==> config.mk <==
export PLATFORM = ihp-sg13g2
export DESIGN_NAME = seg_frame_reader
export DESIGN_NICKNAME = d
export VERILOG_FILES = /design/src/rtl/seg_frame_reader.sv
export SDC_FILE = /design/constraint.sdc
export NUM_CORES = 1
export LEC_CHECK = 0
export BUFFER_PORTS_ARGS = -buffer_cell sg13g2_buf_4
export CAP_MARGIN = 0
export CORE_ASPECT_RATIO = 2
export CORE_MARGIN = 20
export CORE_UTILIZATION = 45
export DETAILED_ROUTE_END_ITERATION = 7
export SYNTH_ARGS = -nofsm -noshare
export SYNTH_HDL_FRONTEND = slang
export SYNTH_SLANG_ARGS = --single-unit
==> constraint.sdc <==
create_clock -name clk -period 2.5 [get_ports clk]
set_input_delay 0.375 -clock clk [delete_from_list [all_inputs] [get_ports clk]]
set_output_delay 0.375 -clock clk [all_outputs]
set_load 0.03 [all_outputs]
==> src/rtl/seg_frame_reader.sv <==
`default_nettype none
// ============================================================================
// Module   : seg_frame_reader
// Purpose  : Samples a multiplexed 7-segment bus, debounces each digit and
//            hands complete multi-digit BCD frames over a valid/ready port.
// Revision : 1.0
// ============================================================================
module seg_frame_reader #(
    parameter int DIGITS = 4,
    parameter int STABLE = 3
) (
    input  logic                  clk,
    input  logic                  rst,
    input  logic [6:0]            seg_in,
    input  logic [DIGITS-1:0]     dig_sel,
    input  logic                  sample_en,
    input  logic                  frame_ready,
    output logic                  frame_valid,
    output logic [4*DIGITS-1:0]   frame_bcd,
    output logic                  frame_err,
    output logic                  overrun,
    output logic                  sel_err
);

    localparam logic [3:0] c_STABLE     = 4'(STABLE);
    localparam logic [3:0] c_CODE_BLANK = 4'hA;
    localparam logic [3:0] c_CODE_BAD   = 4'hF;

    typedef enum logic [0:0] {
        ST_EMPTY = 1'b0,
        ST_FULL  = 1'b1
    } state_t;

    state_t                r_state;
    state_t                w_state_next;
    logic                  w_load;
    logic                  w_drop;
    logic [3:0]            w_code;
    logic                  w_sel_onehot;
    logic                  w_sample;
    logic                  w_commit;
    logic [DIGITS-1:0]     w_mask;
    logic [DIGITS-1:0]     w_bad;
    logic [4*DIGITS-1:0]   w_frame;
    logic [4*DIGITS-1:0]   r_frame_bcd;
    logic                  r_frame_err;
    logic                  r_overrun;
    logic                  r_sel_err;

    // Exact-match decode; anything unrecognised is flagged as code F.
    always_comb begin
        w_code = c_CODE_BAD;
        case (seg_in)
            7'h3F:   w_code = 4'd0;
            7'h06:   w_code = 4'd1;
            7'h5B:   w_code = 4'd2;
            7'h4F:   w_code = 4'd3;
            7'h66:   w_code = 4'd4;
            7'h6D:   w_code = 4'd5;
            7'h7D:   w_code = 4'd6;
            7'h07:   w_code = 4'd7;
            7'h7F:   w_code = 4'd8;
            7'h6F:   w_code = 4'd9;
            7'h00:   w_code = c_CODE_BLANK;
            default: w_code = c_CODE_BAD;
        endcase
    end

    assign w_sel_onehot = (dig_sel != '0) && ((dig_sel & (dig_sel - DIGITS'(1))) == '0);
    assign w_sample     = sample_en & w_sel_onehot;
    assign w_commit     = &w_mask;

    generate
        for (genvar i = 0; i < DIGITS; i++) begin : g_digit
            logic [3:0] r_cand;
            logic [3:0] r_cnt;
            logic [3:0] r_val;
            logic       r_acc;
            logic [3:0] w_cand_base;
            logic [3:0] w_cnt_base;
            logic [3:0] w_cnt_next;

            // A commit clears the filter first, so a coincident sample starts a new frame.
            always_comb begin
                w_cand_base = w_commit ? 4'd0 : r_cand;
                w_cnt_base  = w_commit ? 4'd0 : r_cnt;
                w_cnt_next  = 4'd1;
                if (w_code == w_cand_base) begin
                    w_cnt_next = (w_cnt_base == c_STABLE) ? c_STABLE : w_cnt_base + 4'd1;
                end
            end

            always_ff @(posedge clk or posedge rst) begin
                if (rst) begin
                    r_cand <= 4'd0;
                    r_cnt  <= 4'd0;
                    r_val  <= 4'd0;
                    r_acc  <= 1'b0;
                end else if (w_sample && dig_sel[i]) begin
                    r_cand <= w_code;
                    r_cnt  <= w_cnt_next;
                    r_acc  <= (w_cnt_next == c_STABLE) | (r_acc & ~w_commit);
                    if (w_cnt_next == c_STABLE) begin
                        r_val <= w_code;
                    end
                end else if (w_commit) begin
                    r_cand <= 4'd0;
                    r_cnt  <= 4'd0;
                    r_acc  <= 1'b0;
                end
            end

            assign w_mask[i]         = r_acc;
            assign w_frame[i*4 +: 4] = r_val;
            assign w_bad[i]          = (r_val == c_CODE_BAD);
        end
    endgenerate

    always_ff @(posedge clk or posedge rst) begin
        if (rst) begin
            r_state <= ST_EMPTY;
        end else begin
            r_state <= w_state_next;
        end
    end

    always_comb begin
        w_state_next = r_state;
        w_load       = 1'b0;
        w_drop       = 1'b0;
        case (r_state)
            ST_EMPTY: begin
                if (w_commit) begin
                    w_load       = 1'b1;
                    w_state_next = ST_FULL;
                end
            end
            ST_FULL: begin
                if (w_commit) begin
                    if (frame_ready) begin
                        w_load = 1'b1;
                    end else begin
                        w_drop = 1'b1;
                    end
                end else if (frame_ready) begin
                    w_state_next = ST_EMPTY;
                end
            end
            default: w_state_next = ST_EMPTY;
        endcase
    end

    always_ff @(posedge clk or posedge rst) begin
        if (rst) begin
            r_frame_bcd <= '0;
            r_frame_err <= 1'b0;
            r_overrun   <= 1'b0;
            r_sel_err   <= 1'b0;
        end else begin
            if (w_load) begin
                r_frame_bcd <= w_frame;
                r_frame_err <= |w_bad;
            end
            r_overrun <= w_drop;
            r_sel_err <= sample_en & ~w_sel_onehot;
        end
    end

    assign frame_valid = (r_state == ST_FULL);
    assign frame_bcd   = r_frame_bcd;
    assign frame_err   = r_frame_err;
    assign overrun     = r_overrun;
    assign sel_err     = r_sel_err;

endmodule
`default_nettype wire

==> results.sh, run 1 <==
export IMPL_wl_per_cell_um=27.2
export IMPL_numCtsBuffers=17
export IMPL_ir_drop_mv=6.97
export IMPL_rsz0062_at_grt="false"
export IMPL_fin_nets=485
export IMPL_synth_top_cell_area_share=0.504
export IMPL_synth_commonest_cells="dfrbpq_1 (72), nand2_1 (40), mux2_1 (34), o21ai_1 (34), nand3_1 (27)"
export IMPL_grt_usage=0.0666
export IMPL_cts_setup_buffers=0
export IMPL_skew_ns=0.00566
export IMPL_period_needed_ns=2.11
export IMPL_worstPathMaxFanout=8
export IMPL_cts_htree_levels=4
export IMPL_rows=45
export IMPL_final_max_slew_violation_count=0
export IMPL_dr_first_iter_drc_count=264
export IMPL_cts_root_buf="buf_8"
export IMPL_cts_resized=0
export IMPL_drive_gt1_frac=0.126
export IMPL_synthFlopType="dfrbpq_1"
export IMPL_grt_ovfl_total=0
export IMPL_drtAntennaViolNets=0
export IMPL_dpl_hpwl_mm=10.0
export IMPL_netlist_instances=406
export IMPL_die_x_um=128
export IMPL_timing_slew_headroom=0.847
export IMPL_start_util=0.468
export IMPL_fill_cells=799
export IMPL_yosysTopAreaCell="dfrbpq_1"
export IMPL_netlist_area_um2=7000
export IMPL_ys_seq_area_frac=0.504
export IMPL_setup_slack_ns=0.389
export IMPL_arrival_ns=2.28
export IMPL_path_class="reg -> reg"
export IMPL_tightest_slew_ns=0.383
export IMPL_grt_pass1_wl_mm=20.4
export IMPL_period_share=0.844
export IMPL_cts_sinks=72
export IMPL_maxCapViolations=0
export IMPL_grt_max_degree=17
export IMPL_hold_buffers=0
export IMPL_design_die_area_um2=27700
export IMPL_place_ws_ns=0.157
export IMPL_clock_latency_ns=0.29
export IMPL_die_y_um=216
export IMPL_drc_errors=0
export IMPL_cp_required_ns=2.67
export IMPL_violations="max-fanout violations"
export IMPL_viasPerCell=6.71
export IMPL_io_buffers=34
export IMPL_ios=35
export IMPL_p_leak_nw=471
export IMPL_core_area_um2=14900
export IMPL_cp_start_kind="flop"
export IMPL_first_pass_iters=4
export IMPL_timing_fmax_ghz=0.474
export IMPL_multiInputGateArea_um2=3150
export IMPL_finalSetupViolations=0
export IMPL_clk_path_buf_depth=2
export IMPL_yosysMostFrequentCell="dfrbpq_1"
export IMPL_seq_area_um2=3530
export IMPL_first_global_vias=3107
export IMPL_finalHoldViolCount=0
export IMPL_fin_setup_tns_ns=0
export IMPL_hold_class="in -> reg"
export IMPL_yosysUniqueCellTypes=33
export IMPL_vias=3195
export IMPL_cp_end_kind="flop"
export IMPL_synth_seq_cells=72
export IMPL_num_antenna_cells=0
export IMPL_cts_clk_slew_worst_paths_ns=0.03
export IMPL_cts_tree="built"
export IMPL_drv_fanout=1
export IMPL_syn_mean_instance_area_um2=17.2
export IMPL_slowest_stage="nand4_1"
export IMPL_powerDensity_nw_per_um2=414
export IMPL_taps=0
export IMPL_antenna_found_initial=0
export IMPL_status="finished, violations left"
export IMPL_synthTopCellsByArea="dfrbpq_1 (50%), mux2_1 (8.8%), o21ai_1 (4.4%), nand2_1 (4.1%), nand3_1 (3.5%)"
export IMPL_yosys_warnings=1
export IMPL_cpPeakStageDelay_ns=0.38
export IMPL_drt_total_wl_mm=12.9
export IMPL_crit_chain="nand4_1, buf_1, buf_1, nand2_1, a221oi_1, nor2b_1, and4_1, nand4_1, mux2_1"
export IMPL_area_growth_syn_to_layout_pct=18.8
export IMPL_place_gp_congestion=0.495
export IMPL_synth_fp_nets=421
-- critical path: cells and delay by family (launching register included) --
family                 cells  cell delay [ns]
AOI/OAI and AO/OA          1             0.17
buffers and inverters      2             0.37
DFF                        1             0.18
muxes                      1             0.22
and+or+nand+nor            5             1.06
-- state kept, by name, summed over array words and instances, names as in the netlist, 4 cells and up --
register and cells:
g_digit.r_acc 4, g_digit.r_cand 16, frame_bcd 16, g_digit.r_cnt 16, g_digit.r_val 16
-- placed cells by master, fill, tap and decap left out, types with 3 or more instances in the layout --
cell and count:
buf_1 36, or2_1 3, buf_4 34, or3_1 5
xnor2_1 7, a21oi_2 3, nand4_1 13, nand2b_1 12
nand3b_1 5, a22oi_1 11, and2_1 14, o21ai_1 34
mux2_1 34, nand3_1 27, buf_16 16, a221oi_1 4
nor4_1 7, dfrbpq_1 72, nand2_1 40, nor4_2 3
inv_1 25, a21o_1 4, a21oi_1 17, xor2_1 3
nor3_1 11, nor2_1 19, nor2b_1 6, or4_1 3
-- final timing paths --
check	end	cells after the start	slack, ns	from
min	sel_err	2	0.24	sample_en
max	g_digit[3].r_val[0]	9	0.39	g_digit[2].r_acc
max reg2reg	g_digit[3].r_val[0]	9	0.39	g_digit[2].r_acc
min in group asynchronous	g_digit[1].r_cand[2]	2	0.47	rst
min reg2reg	g_digit[0].r_cand[0]	2	0.30	g_digit[0].r_cand[0]
max in group asynchronous	g_digit[3].r_val[0]	4	1.50	rst
-- per-stage QoR --
step           std cells  instance area (um2)  utilization  power [W]  hold WS (ns)
2_1_floorplan        406                 7000            -    0.00200         0.277
3_3_place_gp         451                 7520        0.503    0.00208         0.290
3_5_place_dp         451                 7520        0.503    0.00209         0.295
4_1_cts              476                 8320        0.557    0.00346         0.227
5_1_grt              476                 8320        0.557    0.00356         0.225
6_report             476                 8320        0.557    0.00344         0.240
-- area by class of cell --
class	instances	area share
clock buffer	17	0.0901
clock inverter	8	0.00524
inverter	17	0.0111
multi-input combinational	292	0.379
sequential	72	0.424
timing repair buffer	70	0.0908
-- per-layer routing --
metal,global-route usage,vias to the layer above,routed length (um)
Metal2,0.188,1437,7390
Metal4,0.00424,0,820
Metal5,0,-,0
Metal1,-,1640,-
Metal3,0.0846,118,4730
-- where the power goes --
group	switching, W	internal [W]
combinational	0.000168	0.000132
clock	0.000390	0.000965
sequential	0.0000592	0.00173
total	0.000618	0.00282
-- cell families (layout without fill, tap and decap cells) --
logic type,count (synthesis),in the layout,share of synthesized area
buffers and inverters,42,112,0.0464
xor gates and xnor gates,10,10,0.0207
AOI/OAI and AO/OA,73,73,0.105
DFF,72,72,0.504
muxes,35,35,0.0910
and+or+nand+nor,174,174,0.233
Note: power is estimated with default switching activity, not from simulation.
==> inputs of run 2 (changes only) <==
- clock period: 2.5 -> 2.05 ns (I/O delays scaled with it)
==> run 2 against run 1 <==
Die area unchanged. First-iteration DRC count down 20%. Clock power increased by 21%. Register-to-register slack got worse by 0.11 ns. Highest routed layer unchanged. Sequential cell count stayed put. Via count is 0.97% higher. The flow still finishes with violations (max-fanout violations). Critical endpoint is now g_digit[2].r_val[1].
==> results.sh, run 2 (synthesis results as in run 1) <==
export IMPL_slowest_stage="nand4_1"
export IMPL_place_gp_congestion=0.494
export IMPL_min_to="sel_err"
export IMPL_rsz0062_at_grt="false"
export IMPL_fin_util=0.564
export IMPL_tightest_slew_ns=0.440
export IMPL_power_w=0.00420
export IMPL_cts_sinks=72
export IMPL_grt_max_degree=17
export IMPL_dpl_hpwl_mm=10.4
export IMPL_crit_family="simple AND/OR/NAND/NOR gates"
export IMPL_drtAntennaViolNets=0
export IMPL_clock_latency_ns=0.30
export IMPL_combinationalPowerShare=0.087
export IMPL_cts_resized=0
export IMPL_first_pass_iters=5
export IMPL_timing_slew_headroom=0.824
export IMPL_cts_root_buf="buf_8"
export IMPL_dp_cells=464
export IMPL_p_int_w=0.00345
export IMPL_hold_buffers=0
export IMPL_ir_drop_mv=3.94
export IMPL_clk_path_buf_depth=2
export IMPL_finalHoldViolCount=0
export IMPL_status="finished, violations left"
export IMPL_wl_per_cell_um=26.7
export IMPL_powerDensity_nw_per_um2=498
export IMPL_crit_path_start="seg_in[5]"
export IMPL_period_share=0.888
export IMPL_crit_chain="buf_4, buf_1, nand3b_1, o21ai_1, a21oi_1, buf_1, and3_1, nor3_1, nand4_1, or2_1, mux2_1"
export IMPL_cp_required_ns=2.22
export IMPL_r2r_slack_ns=0.28
export IMPL_final_max_slew_violation_count=0
export IMPL_antenna_found_initial=0
export IMPL_r2r_end="g_digit[2].r_val[1]"
export IMPL_cpMostUsedCell="buf_1"
export IMPL_drive_gt1_frac=0.127
export IMPL_clkPwrFrac=0.393
export IMPL_dr_first_iter_drc_count=211
export IMPL_p_switching_w=0.000747
export IMPL_period_needed_ns=1.82
export IMPL_violations="max-fanout violations"
export IMPL_num_antenna_cells=0
export IMPL_grt_pass1_wl_mm=20.3
export IMPL_core_area_um2=14900
export IMPL_cts_tree="built"
export IMPL_mostFrequentLayoutCells="dfrbpq_1 (72), buf_1 (47), nand2_1 (40)"
export IMPL_path_depth=11
export IMPL_whs_path_depth=2
export IMPL_grt_usage=0.0673
export IMPL_worstPathMaxFanout=7
export IMPL_drv_fanout=1
export IMPL_holdCritStartpoint="sample_en"
export IMPL_area_growth_syn_to_layout_pct=20.4
export IMPL_hold_class="in -> reg"
export IMPL_maxCapViolations=0
export IMPL_switching_share=0.178
export IMPL_stdcell_count=489
export IMPL_cpPeakStageDelay_ns=0.27
export IMPL_ios=35
export IMPL_setup_slack_ns=0.231
export IMPL_cp_end_kind="flop"
export IMPL_timing_fmax_ghz=0.550
export IMPL_worstPathBufferInverterCount=3
export IMPL_die_y_um=216
export IMPL_p_leak_nw=462
export IMPL_design_die_area_um2=27700
export IMPL_grt_ovfl_total=0
export IMPL_cts_clk_slew_worst_paths_ns=0.03
export IMPL_io_buffers=34
export IMPL_cts_setup_buffers=0
export IMPL_vias=3226
export IMPL_start_util=0.468
export IMPL_viasPerCell=6.60
export IMPL_seq_power_share=0.520
export IMPL_drc_errors=0
export IMPL_path_class="in -> reg"
export IMPL_cp_start_kind="input port"
export IMPL_arrival_ns=1.99
export IMPL_cts_htree_levels=4
export IMPL_fin_nets=498
export IMPL_taps=0
export IMPL_final_common_cell="dfrbpq_1"
export IMPL_r2r_cells=10
export IMPL_skew_ns=0.0122
export IMPL_fin_setup_tns_ns=0
export IMPL_first_global_vias=3025
export IMPL_finalSetupViolations=0
export IMPL_die_x_um=128
export IMPL_r2r_start="g_digit[1].r_acc"
export IMPL_place_ws_ns=-0.100
export IMPL_drt_total_wl_mm=13.0
export IMPL_rows=45
export IMPL_numCtsBuffers=17
[run 2: changes by cell type in the layout (fill, tap and decap cells not counted)]
cell | previous run | this run
buf_8 | 1 | 2
buf_2 | 0 | 1
buf_1 | 36 | 47
[run 2: how the worst max path moves through the flow]
stage,end,slack [ns]
after detailed placement,g_digit[2].r_val[1],-0.10
after CTS,g_digit[2].r_val[1],0.22
after floorplan,g_digit[0].r_val[2],0.16
final,g_digit[2].r_val[1],0.23
after global placement,g_digit[2].r_val[3],-0.06
after global routing,g_digit[2].r_val[1],0.04
[run 2: final cells by class]
| cell class | instances | area [um2] |
|---|---|---|
| multi-input cells | 292 | 3150 |
| repair buffers | 83 | 867 |
| inverters | 17 | 92.5 |
| clock buffers | 17 | 749 |
| clock inverters | 8 | 43.5 |
| flip-flops and latches | 72 | 3530 |
| fillers | 816 | 6510 |
[run 2: metrics by stage]
step | area (um2) | hold slack [ns]
2_1_floorplan | 7000 | 0.277
3_3_place_gp | 7640 | 0.289
3_5_place_dp | 7640 | 0.290
4_1_cts | 8430 | 0.146
5_1_grt | 8430 | 0.153
6_report | 8430 | 0.168
[run 2: power groups by stage]
stage | Sequential (W) | Combinational (W) | Clock [W]
after floorplan | 0.00218 | 0.000267 | 0
after global placement | 0.00219 | 0.000355 | 0
after detailed placement | 0.00220 | 0.000362 | 0
after CTS | 0.00218 | 0.000366 | 0.00168
after global routing | 0.00219 | 0.000408 | 0.00175
final | 0.00218 | 0.000366 | 0.00165
[run 2: metal layers]
layer | up-vias | share of wire | track usage | routed length (um)
Metal5 | - | 0 | 0 | 0
Metal4 | 0 | 0.045 | 0 | 587
Metal3 | 101 | 0.36 | 0.0835 | 4680
Metal2 | 1460 | 0.60 | 0.197 | 7770
Metal1 | 1665 | - | - | -
